--- src/rtl/trigger_responder.sv ---
// Slave side of the trigger/done handshake: runs a fixed-length accumulate job
// per request and keeps one request pending while busy.
module trigger_responder #(
    parameter int WIDTH   = 4,
    parameter int LATENCY = 8
) (
    input  logic             clk,
    input  logic             rst,
    input  logic             trigger,
    input  logic [WIDTH-1:0] operand,
    input  logic [WIDTH-1:0] step,
    output logic             done,
    output logic [WIDTH-1:0] slave_out,
    output logic             busy,
    output logic             overrun,
    output logic [7:0]       job_count
);

    typedef enum logic [1:0] {IDLE, RUN, DONE} state_t;

    localparam logic [7:0] CNT_INIT = 8'(LATENCY - 1);

    state_t           state_q, state_d;
    logic [WIDTH-1:0] acc_q, acc_d;
    logic [WIDTH-1:0] step_q, step_d;
    logic [7:0]       cnt_q, cnt_d;
    logic             pend_valid_q, pend_valid_d;
    logic [WIDTH-1:0] pend_op_q, pend_op_d;
    logic [WIDTH-1:0] pend_step_q, pend_step_d;
    logic [WIDTH-1:0] slave_out_q, slave_out_d;
    logic             overrun_q, overrun_d;
    logic [7:0]       job_count_q, job_count_d;
    logic [WIDTH-1:0] acc_sum;

    assign acc_sum = acc_q + step_q;

    always_ff @(posedge clk or posedge rst) begin
        if (rst) begin
            state_q      <= IDLE;
            acc_q        <= '0;
            step_q       <= '0;
            cnt_q        <= '0;
            pend_valid_q <= 1'b0;
            pend_op_q    <= '0;
            pend_step_q  <= '0;
            slave_out_q  <= '0;
            overrun_q    <= 1'b0;
            job_count_q  <= '0;
        end else begin
            state_q      <= state_d;
            acc_q        <= acc_d;
            step_q       <= step_d;
            cnt_q        <= cnt_d;
            pend_valid_q <= pend_valid_d;
            pend_op_q    <= pend_op_d;
            pend_step_q  <= pend_step_d;
            slave_out_q  <= slave_out_d;
            overrun_q    <= overrun_d;
            job_count_q  <= job_count_d;
        end
    end

    always_comb begin
        state_d      = state_q;
        acc_d        = acc_q;
        step_d       = step_q;
        cnt_d        = cnt_q;
        pend_valid_d = pend_valid_q;
        pend_op_d    = pend_op_q;
        pend_step_d  = pend_step_q;
        slave_out_d  = slave_out_q;
        overrun_d    = overrun_q;
        job_count_d  = job_count_q;

        unique case (state_q)
            IDLE: begin
                if (trigger) begin
                    acc_d   = operand;
                    step_d  = step;
                    cnt_d   = CNT_INIT;
                    state_d = RUN;
                end
            end
            RUN: begin
                acc_d = acc_sum;
                if (cnt_q == 8'd0) begin
                    slave_out_d = acc_sum;
                    state_d     = DONE;
                end else begin
                    cnt_d = cnt_q - 8'd1;
                end
                // One request may wait in the slot; anything beyond is lost.
                if (trigger) begin
                    if (!pend_valid_q) begin
                        pend_valid_d = 1'b1;
                        pend_op_d    = operand;
                        pend_step_d  = step;
                    end else begin
                        overrun_d = 1'b1;
                    end
                end
            end
            DONE: begin
                job_count_d = job_count_q + 8'd1;
                if (pend_valid_q) begin
                    acc_d        = pend_op_q;
                    step_d       = pend_step_q;
                    cnt_d        = CNT_INIT;
                    state_d      = RUN;
                    pend_valid_d = trigger;
                    if (trigger) begin
                        pend_op_d   = operand;
                        pend_step_d = step;
                    end
                end else if (trigger) begin
                    acc_d   = operand;
                    step_d  = step;
                    cnt_d   = CNT_INIT;
                    state_d = RUN;
                end else begin
                    state_d = IDLE;
                end
            end
            default: state_d = IDLE;
        endcase
    end

    assign done      = (state_q == DONE);
    assign busy      = (state_q != IDLE);
    assign slave_out = slave_out_q;
    assign overrun   = overrun_q;
    assign job_count = job_count_q;

endmodule

--- config.mk ---
export PLATFORM = asap7
export DESIGN_NAME = trigger_responder
export DESIGN_NICKNAME = d
export VERILOG_FILES = /design/src/rtl/trigger_responder.sv
export SDC_FILE = /design/constraint.sdc
export NUM_CORES = 1
export LEC_CHECK = 0
export BUFFER_PORTS_ARGS = -buffer_cell BUFx3_ASAP7_75t_R
export CAP_MARGIN = 10
export CORE_MARGIN = 2
export CORE_UTILIZATION = 56
export CORNER = TC
export CTS_CLUSTER_DIAMETER = 50
export CTS_CLUSTER_SIZE = 12
export DETAILED_ROUTE_END_ITERATION = 12
export HOLD_SLACK_MARGIN = 10.0
export PLACE_DENSITY = 0.78
export SKIP_LAST_GASP = 1
export SLEW_MARGIN = 10
export SYNTH_ARGS = -nofsm -noshare
export SYNTH_HDL_FRONTEND = slang
export SYNTH_SLANG_ARGS = --single-unit
--- constraint.sdc ---
# times in ps, capacitances in fF
create_clock -name clk -period 820 [get_ports clk]
set_input_delay 41 -clock clk [delete_from_list [all_inputs] [get_ports clk]]
set_output_delay 41 -clock clk [all_outputs]
set_load 1 [all_outputs]
### Word level (Yosys, flattened, before mapping)

Index checks and enable logic that the tools add are counted.

| storage, ports and cells | value |
|---|---|
| register bits after elaboration | 40 |
| input bits | 11 |
| logic and storage cells | 62 |

| cells by class | value |
|---|---|
| $add $sub $neg | 3 |
| equal/unequal tests | 9 |
| multiplexer cells | 28 |
| reduce and logical (&&, ||, !) cells | 12 |

Operators by type and width:

| kind | number |
|---|---|
| $mux 4 | 12 |
| $mux 8 | 3 |
| $pmux 4 s2 | 3 |
| $pmux 8 s3 | 1 |
| $ne 2x2->1 const B | 6 |
| $pmux 4 s3 | 1 |
| $add 8x1->8 const B | 1 |
| $logic_not 8->1 | 1 |
| $reduce_and 2->1 | 4 |
| $sub 8x1->8 const B | 1 |
| $pmux 2 s3 | 1 |
| $reduce_bool 2->1 | 3 |
| $reduce_and 5->1 | 1 |
| $add 4x4->4 | 1 |
| $mux 1 | 4 |
| $mux 2 | 2 |
| $reduce_and 3->1 | 1 |
| $reduce_bool 3->1 | 1 |
| $eq 2x1->1 const B | 1 |
| $eq 2x2->1 const B | 1 |
| $logic_not 2->1 | 1 |
| $ne 2x1->1 const B | 1 |
| $pmux 1 s2 | 1 |

### Logic depth before layout (Yosys ltp)

Gate-level depths: netlist of the first run.

| depth | value |
|---|---|
| depth after elaboration | 3 |
| gate-level depth with buffers | 8 |
| gate-level depth less buffers | 7 |

### Worst setup path after synthesis of the first run

OpenSTA, ideal clock, no wires.

| path | value |
|---|---|
| path kind | reg2reg |
| start | register acc_q[0] |
| end | register acc_q[2] |
| setup time | 18.8 ps |
| arrival | 249.8 ps |
| slack | 551.4 ps |
| cell stages (with the launch flop) | 8 |
| clock period less this slack | 268.6 ps |
| cells stage by stage | DFFASRHQNx1 -> OR2x2 -> FAx1 -> XNOR2x2 -> XNOR2x2 -> AND3x1 -> AO21x1 -> OR3x1 |

| on the way | value |
|---|---|
| cells in the longest elaborated chain, start to end | 2 |

RTL lines:

| element | line | text |
|---|---|---|
| start: declaration | 24 | `logic [WIDTH-1:0] acc_q, acc_d;` |
| start signal: assignment | 40 | `acc_q <= '0;` |
| start signal: assignment | 51 | `acc_q <= acc_d;` |
| $add 4x4->4 | 35 | `assign acc_sum = acc_q + step_q;` |
| $pmux 4 s3 | 75 | `unique case (state_q)` |

No other way between the ends.
A chain may end at the register's enable or synchronous reset.

### Worst setup path in the final report of the first run

| path | value |
|---|---|
| start | register state_q[1] |
| end | register pend_op_q[1] |

| on the way | value |
|---|---|
| cells in the longest elaborated chain, start to end | 3 |
| elaborated cells between the ends (all ways) | 9 |

RTL lines:

| element | line | text |
|---|---|---|
| start: declaration | 23 | `state_t state_q, state_d;` |
| start signal: assignment | 50 | `state_q <= state_d;` |
| $eq 2x1->1 / $eq 2x2->1 (equally long branches) | 75 |  |
| $ne 2x2->1 (no source line) (tied with other cells) | - |  |
| $reduce_and 5->1 (no source line) | - |  |
| end signal: assignment | 55 | `pend_op_q <= pend_op_d;` |
| end: declaration | 28 | `logic [WIDTH-1:0] pend_op_q, pend_op_d;` |

Several ways; a longest one is shown, not always the timed one.

==> run metrics, run 1 <==
RR Startpoint state_q[1]$_DFFE_PP0P_; pre-CTS setup slack 497 ps; Setup Fix Bufs, Post-CTS 0; placer congestion estimate 0.561; total track usage 0.0512; Final Max Slew Viols 0; Sequential cell area 15.2 um2; DRC viols 0; Final WS setup 487 ps; share of the synthesized area in the top cell type 0.483; Final period util 0.407; DIE HEIGHT 11.5 um; multi-input logic area 14.3 um2; CP Data Required Time 855 ps; Crit Path Class reg -> reg; routed wire length 549 um; Routed Antenna Nets 0; LEAKAGE 25.6 nW; Cells after Synth 215; nets 299; worst endpoint data arrival time 368 ps; sum of routed wire segments on M2 222 um; Vias 2,091; layout overhead on the synthesized area 19.5%; H-tree levels 2; CTS Hold Buffers Added 8; number of max-cap violations 0; IO Count 26; Syn Area/Cell 0.146 um2; Tightest Pin Transition 145 ps; cell taking the most area after synthesis DFFASRHQNx1; Cell Pwr Density 7640 nW/um2; hpwl dp 418 um; Seq/Total Area, Yosys 0.483; first-pass GRT wire length 888 um; share of cells above drive strength 1 0.313; Final Util 0.695; FP Rows 27; Num CTS Buffers 5; number of synthesized register bits 40; clock transition at the registers of the reported paths 36 ps; Gates resized, CTS repair 0; CTS root buf BUFx2; die width 11.5 um; grt ovf 0; pin count of the biggest net entering global routing 41; Initial DRC Count 85; filler instances 301; I/O Buffers 25; status finished, final reports clean; reg2reg setup slack 487 ps; Mapped Area 31.4 um2; RSZ-0062 raised after global routing false; Final setup viols 0; DR WL M3 274 um; fmax 3.00 GHz; reg2reg end pend_op_q[1]$_DFFE_PP0P_; vias in the first global route 1,910; ranking of synthesized cells by area DFFASRHQNx1 48%, AO21x1 7.0%, NAND2x1 5.6%, XNOR2x2 5.1%, OA21x2 3.9%; WL/cell 1.61 um; max_slew headroom 0.547; worst vdd ir 1.88 mV; Sink Count 40; Final Hold Violating Endpoints 0; Worst-Skew Late Latency 54 ps; antenna cells 0; Critical Path Sink Type flop; CTS max path bufs 2; critical path startpoint category flop; Core Box Area 53.9 um2; worst-case reg-to-reg path depth 4; Clock Skew 6.41 ps; vias per inst 6.11; Initial Utilization 0.582; Synth cell types 30; Synthesis Warnings 1; setup TNS 0 ps; worst hold path class in -> async; Die Footprint 132 um2; Tmin final 333 ps; Crit Path Max Fanout 16; M4 routed wirelength 36 um; router iterations before antenna repair 4; DR top layer M5; WHS 18.8 ps; CTS tree built
critical path, stage by stage, from the launching register on:
cell and delay [ps]:
DFFASRHQNx1 112, NOR2x1 36, NAND2x1 39, AO21x1 81
OA21x2 42
metrics by stage:
stage / total power, W / cell area, um2 / instances
after floorplan: 0.000236 / 33.1 / 254
after global placement: 0.000256 / 36.2 / 326
after detailed placement: 0.000257 / 36.2 / 326
after CTS: 0.000287 / 37.5 / 342
after global routing: 0.000296 / 37.5 / 342
final: 0.000286 / 37.5 / 342
area by class of cell:
cell class,count,share of cell area
flip-flops and latches,40,0.404
multi-input cells,139,0.380
repair buffers,34,0.0762
tie cells,40,0.0467
well taps,54,0.0420
inverters,27,0.0323
clock buffers,8,0.0183
logic make-up after synthesis:
logic type,count (synthesis),synth area share
flops,40,0.483
fa+ha+maj,1,0.00651
buf+inv,35,0.0609
other cells,1,0.00139
compound gates,57,0.186
simple gates,69,0.200
xor+xnor,12,0.0613
cell usage in the layout, fill, tap and decap left out, types with 5 or more instances in the layout:
cell | synthesis | final
XNOR2x2 | 10 | 10
OA21x2 | 12 | 12
INVx1 | 26 | 26
NOR2x1 | 9 | 9
AO21x1 | 25 | 25
BUFx2 | 4 | 15
AOI21x1 | 5 | 5
AND4x1 | 5 | 5
OR2x2 | 5 | 5
TIEHIx1 | 1 | 40
AND3x1 | 9 | 9
BUFx3 | 3 | 26
AND2x2 | 12 | 12
DFFASRHQNx1 | 40 | 40
OR3x1 | 5 | 5
NAND2x1 | 20 | 20
routing by layer:
metal | track usage | vias up
M7 | 0 | -
M2 | 0.114 | 1164
M5 | 0.0187 | 0
M1 | - | 815
M4 | 0.0149 | 19
M3 | 0.101 | 93
M6 | 0 | 0
where the power goes:
group          total (W)  switching [W]  internal [W]
Combinational   0.000144      0.0000614     0.0000830
Clock          0.0000303      0.0000176     0.0000126
Sequential      0.000112      0.0000269     0.0000848
Total           0.000286       0.000106      0.000180
worst max path at each step:
stage / startpoint / endpoint / slack, ps / cells after the start
after global placement: state_q[0]$_DFFE_PP0P_ / pend_step_q[0]$_DFFE_PP0P_ / 503 / 3
after floorplan: acc_q[0]$_DFFE_PP0P_ / acc_q[2]$_DFFE_PP0P_ / 551 / 7
after global routing: state_q[0]$_DFFE_PP0P_ / pend_op_q[1]$_DFFE_PP0P_ / 476 / 3
after CTS: state_q[1]$_DFFE_PP0P_ / pend_op_q[1]$_DFFE_PP0P_ / 490 / 4
final: state_q[1]$_DFFE_PP0P_ / pend_op_q[1]$_DFFE_PP0P_ / 487 / 4
after detailed placement: state_q[1]$_DFFE_PP0P_ / pend_op_q[1]$_DFFE_PP0P_ / 497 / 4
cell usage after synthesis:
library cell and number:
AO22x1 1, BUFx6f 1, OR3x1 5, XNOR2x2 10, AND2x2 12, AND2x4 1, OA21x2 12, BUFx2 4
AO32x1 4, OA22x2 1, XOR2x2 2, INVx1 26, OR2x2 5, OR5x1 1, NAND2x1 20, BUFx3 3
OR4x1 1, OA211x2 4, NOR2x1 9, NOR3x1 1, AND4x1 5, TIEHIx1 1, AND3x1 9, AO221x1 2
OAI21x1 3, FAx1 1, DFFASRHQNx1 40, AO21x1 25, AOI21x1 5, INVx3 1
state kept, by name, indices dropped and copies added, names as in the netlist:
name	cells
acc_q	4
cnt_q	8
job_count	8
overrun	1
pend_op_q	4
pend_step_q	4
pend_valid_q	1
slave_out	4
state_q	2
step_q	4
(Power assumes the default switching activity.)
==> run 2: changes to the inputs <==
--- a/config.mk
+++ b/config.mk
@@ -8,7 +8,7 @@
 export BUFFER_PORTS_ARGS = -buffer_cell BUFx3_ASAP7_75t_R
 export CAP_MARGIN = 10
 export CORE_MARGIN = 2
-export CORE_UTILIZATION = 56
+export CORE_UTILIZATION = 53
 export CORNER = TC
 export CTS_CLUSTER_DIAMETER = 50
 export CTS_CLUSTER_SIZE = 12
==> constraint.sdc (replaced) <==
# times in ps, capacitances in fF
create_clock -name clk -period 290 [get_ports clk]
set_input_delay 14.5 -clock clk [delete_from_list [all_inputs] [get_ports clk]]
set_output_delay 14.5 -clock clk [all_outputs]
set_load 1 [all_outputs]
==> run metrics, run 2 (synthesis results as in run 1) <==
P_int 0.000536 W; Crit Path Max Fanout 16; Num CTS Buffers 5; DIE HEIGHT 11.7 um; vias in the first global route 1,988; Setup Fix Bufs, Post-CTS 0; router iterations before antenna repair 3; H-tree levels 2; Final setup viols 0; Critical Path Sink Type flop; WL/cell 1.57 um; die width 11.7 um; Tmin final 273 ps; max_slew headroom 0.638; nets 325; hpwl dp 431 um; RSZ-0062 raised after global routing false; Clock power frac 0.103; total track usage 0.0538; grt ovf 0; number of max-cap violations 0; WHS 14.2 ps; setup TNS 0 ps; Sink Count 40; Initial DRC Count 42; CP delay by family, top buffers and inverters; worst hold path class in -> reg; Critical Path, Cell by Cell BUFx6f > OR3x1 > AO21x1 > BUFx3 > NAND2x1 > OA21x2 > BUFx2; FP Rows 27; commonest cells after routing, fill and taps aside 40 x DFFASRHQNx1, 40 x TIEHIx1, 33 x BUFx2, 33 x BUFx3, 26 x INVx1; Placed Cells 334; final std cells w/o fill 368; first-pass GRT wire length 965 um; layout overhead on the synthesized area 26.1%; worst vdd ir 4.37 mV; critical path startpoint category flop; Cell Pwr Density 21,300 nW/um2; worst endpoint data arrival time 314 ps; routed wire length 578 um; Final Hold Violating Endpoints 0; CTS tree built; I/O Buffers 25; Tightest Pin Transition 116 ps; Routed Antenna Nets 0; LEAKAGE 28.1 nW; Initial Utilization 0.565; Crit Path Class reg -> reg; Final Max Slew Viols 0; clock transition at the registers of the reported paths 37 ps; fmax 3.66 GHz; antenna cells 0; Final period util 0.943; sw power 0.000305 W; Worst-Skew Late Latency 55 ps; CP Buf/Inv Count 3; sequential power share 0.352; CTS max path bufs 2; Net Sw Frac 0.363; Vias 2,194; DRC viols 0; placer congestion estimate 0.565; share of cells above drive strength 1 0.369; Clock Skew 6.69 ps; CTS root buf BUFx2; IO Count 26; status finished, final reports clean; Final Util 0.713; critical path's slowest cell DFFASRHQNx1; CP peak stage delay 77 ps; Die Footprint 137 um2; vias per inst 5.96; Gate power share 0.545; CP Data Required Time 330 ps; Total Power 0.000841 W; Core Box Area 55.5 um2; pin count of the biggest net entering global routing 41
[run 2: cell count changes in the layout (fill, tap and decap cells not counted), sizes merged]
cell	change
BUF	+26
[run 2: area by class of cell]
type	instances	area, um2
clock buffer	8	0.685
sequential	40	15.2
fill	307	15.9
multi-input combinational	139	14.3
timing repair buffer	60	4.93
tie	40	1.75
inverter	27	1.21
tap	54	1.57
[run 2: worst min-delay path: cells and delay by family]
| family | cells | cell delay (ps) |
|---|---|---|
| AND/OR/NAND/NOR | 2 | 43 |
| buffers and inverters | 2 | 32 |
[run 2: power by group through the flow]
stage | Sequential, W | Clock, W | Combinational, W
final | 0.000296 | 0.0000865 | 0.000459
after global routing | 0.000301 | 0.0000923 | 0.000482
after CTS | 0.000296 | 0.0000869 | 0.000458
after detailed placement | 0.000302 | 0 | 0.000441
after global placement | 0.000301 | 0 | 0.000439
after floorplan | 0.000300 | 0 | 0.000368
[run 2: timing repair]
item                      4_1_cts  5_1_grt
hold endpoints to repair       56        4
gates resized for setup         0        0
hold buffers                   23        3
[run 2: per-stage QoR]
| step | worst slack, ps | area [um2] |
|---|---|---|
| floorplan | 21.4 | 33.1 |
| detailed placement | 30.4 | 37.0 |
| CTS | 19.0 | 39.4 |
| global placement | 30.6 | 37.0 |
| global route | 10.9 | 39.6 |
| finish | 16.6 | 39.6 |
[run 2: final timing paths]
kind | cells after the start | slack, ps | end | start
max | 7 | 17 | pend_step_q[3]$_DFFE_PP0P_ | state_q[0]$_DFFE_PP0P_
min | 4 | 14 | acc_q[2]$_DFFE_PP0P_ | operand[2]
max reg2reg | 7 | 17 | pend_step_q[3]$_DFFE_PP0P_ | state_q[0]$_DFFE_PP0P_
min reg2reg | 1 | 57 | cnt_q[3]$_DFFE_PP0P_ | cnt_q[3]$_DFFE_PP0P_
max in group asynchronous | 5 | 227 | cnt_q[1]$_DFFE_PP0P_ | rst
min in group asynchronous | 5 | 24 | job_count[7]$_DFFE_PP0P_ | rst
[run 2: layer usage]
layer,global-route usage,part of all wire,routed length [um],up-vias
M2,0.121,0.39,226,1181
M3,0.105,0.49,284,122
M7,0,0,0,-
M6,0,0,0,0
M4,0.0196,0.090,52,24
M5,0.0168,0.026,15,0
M1,-,-,-,867
==> run 3: changes to the inputs <==
--- a/config.mk
+++ b/config.mk
@@ -8,11 +8,12 @@
 export BUFFER_PORTS_ARGS = -buffer_cell BUFx3_ASAP7_75t_R
 export CAP_MARGIN = 10
 export CORE_MARGIN = 2
-export CORE_UTILIZATION = 53
+export CORE_UTILIZATION = 56
 export CORNER = TC
 export CTS_CLUSTER_DIAMETER = 50
 export CTS_CLUSTER_SIZE = 12
 export DETAILED_ROUTE_END_ITERATION = 12
+export GPL_ROUTABILITY_DRIVEN = 0
 export HOLD_SLACK_MARGIN = 10.0
 export PLACE_DENSITY = 0.78
 export SKIP_LAST_GASP = 1
==> constraint.sdc (replaced) <==
# times in ps, capacitances in fF
create_clock -name clk -period 270 [get_ports clk]
set_input_delay 13.5 -clock clk [delete_from_list [all_inputs] [get_ports clk]]
set_output_delay 13.5 -clock clk [all_outputs]
set_load 1 [all_outputs]
==> run metrics, run 3 (synthesis results as in run 1) <==
Critical Path, Cell by Cell FAx1 > XNOR2x2 > XNOR2x2 > AND3x1 > AO21x1 > OR3x1; CTS max path bufs 2; final std cells w/o fill 377; Critical Path Sink Type flop; worst-case reg-to-reg path depth 6; RSZ-0062 raised after global routing false; Clock Skew 5.14 ps; Hold EP pend_valid_q$_DFFE_PP0P_; die width 11.5 um; fmax 3.76 GHz; H-tree levels 2; worst hold start trigger; Placed Cells 341; WHS 16.6 ps; LEAKAGE 29.4 nW; grt ovf 0; Die Footprint 132 um2; status finished, final reports clean; nets 334; pin count of the biggest net entering global routing 41; Initial DRC Count 64; Final setup viols 0; FP Rows 27; vias in the first global route 2,159; CP peak stage delay 84 ps; Worst-Skew Late Latency 54 ps; Crit Path Class reg -> reg; IO Count 26; total track usage 0.0572; Crit path top cell by count XNOR2x2; critical path's slowest cell DFFASRHQNx1; vias per inst 6.12; sum of routed wire segments on M2 227 um; share of cells above drive strength 1 0.390; hpwl dp 445 um; Routed Antenna Nets 0; worst vdd ir 5.25 mV; WL/cell 1.61 um; Crit Path Max Fanout 4; DRC viols 0; M4 routed wirelength 53 um; critical path startpoint category flop; Sink Count 40; Core Box Area 53.9 um2; Final Max Slew Viols 0; Final period util 0.986; RR Startpoint step_q[1]$_DFFE_PP0P_; reg2reg setup slack 4 ps; max_slew headroom 0.639; Tmin final 266 ps; Final Hold Violating Endpoints 0; number of max-cap violations 0; routed wire length 608 um; Vias 2,306; most common cell after layout, fill and taps aside BUFx3; worst hold path class in -> reg; router iterations before antenna repair 4; I/O Buffers 25; DR WL M3 310 um; antenna cells 0; Initial Utilization 0.582; CTS tree built; Num CTS Buffers 5; CP Data Required Time 309 ps; clock transition at the registers of the reported paths 38 ps; DR top layer M5; layout overhead on the synthesized area 29.1%; reg2reg end acc_q[2]$_DFFE_PP0P_; DIE HEIGHT 11.5 um; CTS root buf BUFx2; Cell Pwr Density 23,000 nW/um2; first-pass GRT wire length 1000 um; setup TNS 0 ps; worst endpoint data arrival time 305 ps; Tightest Pin Transition 115 ps; commonest cells after routing, fill and taps aside 41 x BUFx3, 40 x DFFASRHQNx1, 40 x TIEHIx1; hold path depth 4
-- run 3: changes by cell type in the layout (fill, tap and decap cells not counted), sizes merged --
cell	previous run	this run
BUF	68	76
INV	27	28
-- run 3: cell type report --
| type | instances | area [um2] |
|---|---|---|
| sequential | 40 | 15.2 |
| multi-input combinational | 139 | 14.3 |
| fill | 273 | 13.4 |
| timing repair buffer | 69 | 5.70 |
| tie | 40 | 1.75 |
| tap | 54 | 1.57 |
| inverter | 27 | 1.21 |
| clock buffer | 7 | 0.714 |
| clock inverter | 1 | 0.0729 |
-- run 3: power by group --
group / leakage, nW / switching (W) / internal (W)
Sequential: 6.92 / 0.0000537 / 0.000257
Clock: 0.895 / 0.0000573 / 0.0000451
Combinational: 21.5 / 0.000225 / 0.000292
-- run 3: stage by stage --
stage	total power, W	cell area [um2]	util	setup WS, ps
after global routing	0.000965	40.5	0.751	0.718
final	0.000930	40.5	0.751	3.78
after detailed placement	0.000820	37.6	0.697	12.2
after CTS	0.000925	40.3	0.747	2.55
after floorplan	0.000718	33.1	-	1.36
after global placement	0.000812	37.6	0.697	16.2
-- run 3: worst max-delay path, delay by kind of cell, from the launching register on --
family / cells / cell delay, ps
AOI/OAI and AO/OA: 1 / 16
DFF: 1 / 84
xor gates and xnor gates: 2 / 72
and+or+nand+nor: 2 / 40
adders and majority gates: 1 / 38
-- run 3: worst max-delay path by stage --
stage,start,end,cells past startpoint
floorplan,acc_q[0]$_DFFE_PP0P_,acc_q[2]$_DFFE_PP0P_,7
finish,step_q[1]$_DFFE_PP0P_,acc_q[2]$_DFFE_PP0P_,6
global route,state_q[1]$_DFFE_PP0P_,pend_op_q[1]$_DFFE_PP0P_,6
CTS,state_q[1]$_DFFE_PP0P_,pend_op_q[1]$_DFFE_PP0P_,6
global placement,state_q[1]$_DFFE_PP0P_,pend_op_q[1]$_DFFE_PP0P_,6
detailed placement,step_q[1]$_DFFE_PP0P_,acc_q[2]$_DFFE_PP0P_,6
-- run 3: metal layers --
| layer | vias to the layer above | global-route usage |
|---|---|---|
| M1 | 885 | - |
| M2 | 1248 | 0.127 |
| M3 | 152 | 0.115 |
| M4 | 21 | 0.0194 |
| M5 | 0 | 0.0172 |
| M6 | 0 | 0 |
| M7 | - | 0 |
-- run 3: timing repair --
action	in CTS	in global routing
hold buffers	26	1
hold endpoints to repair	57	1
gates resized for setup	0	1
setup endpoints to repair	0	8
setup buffers	0	1
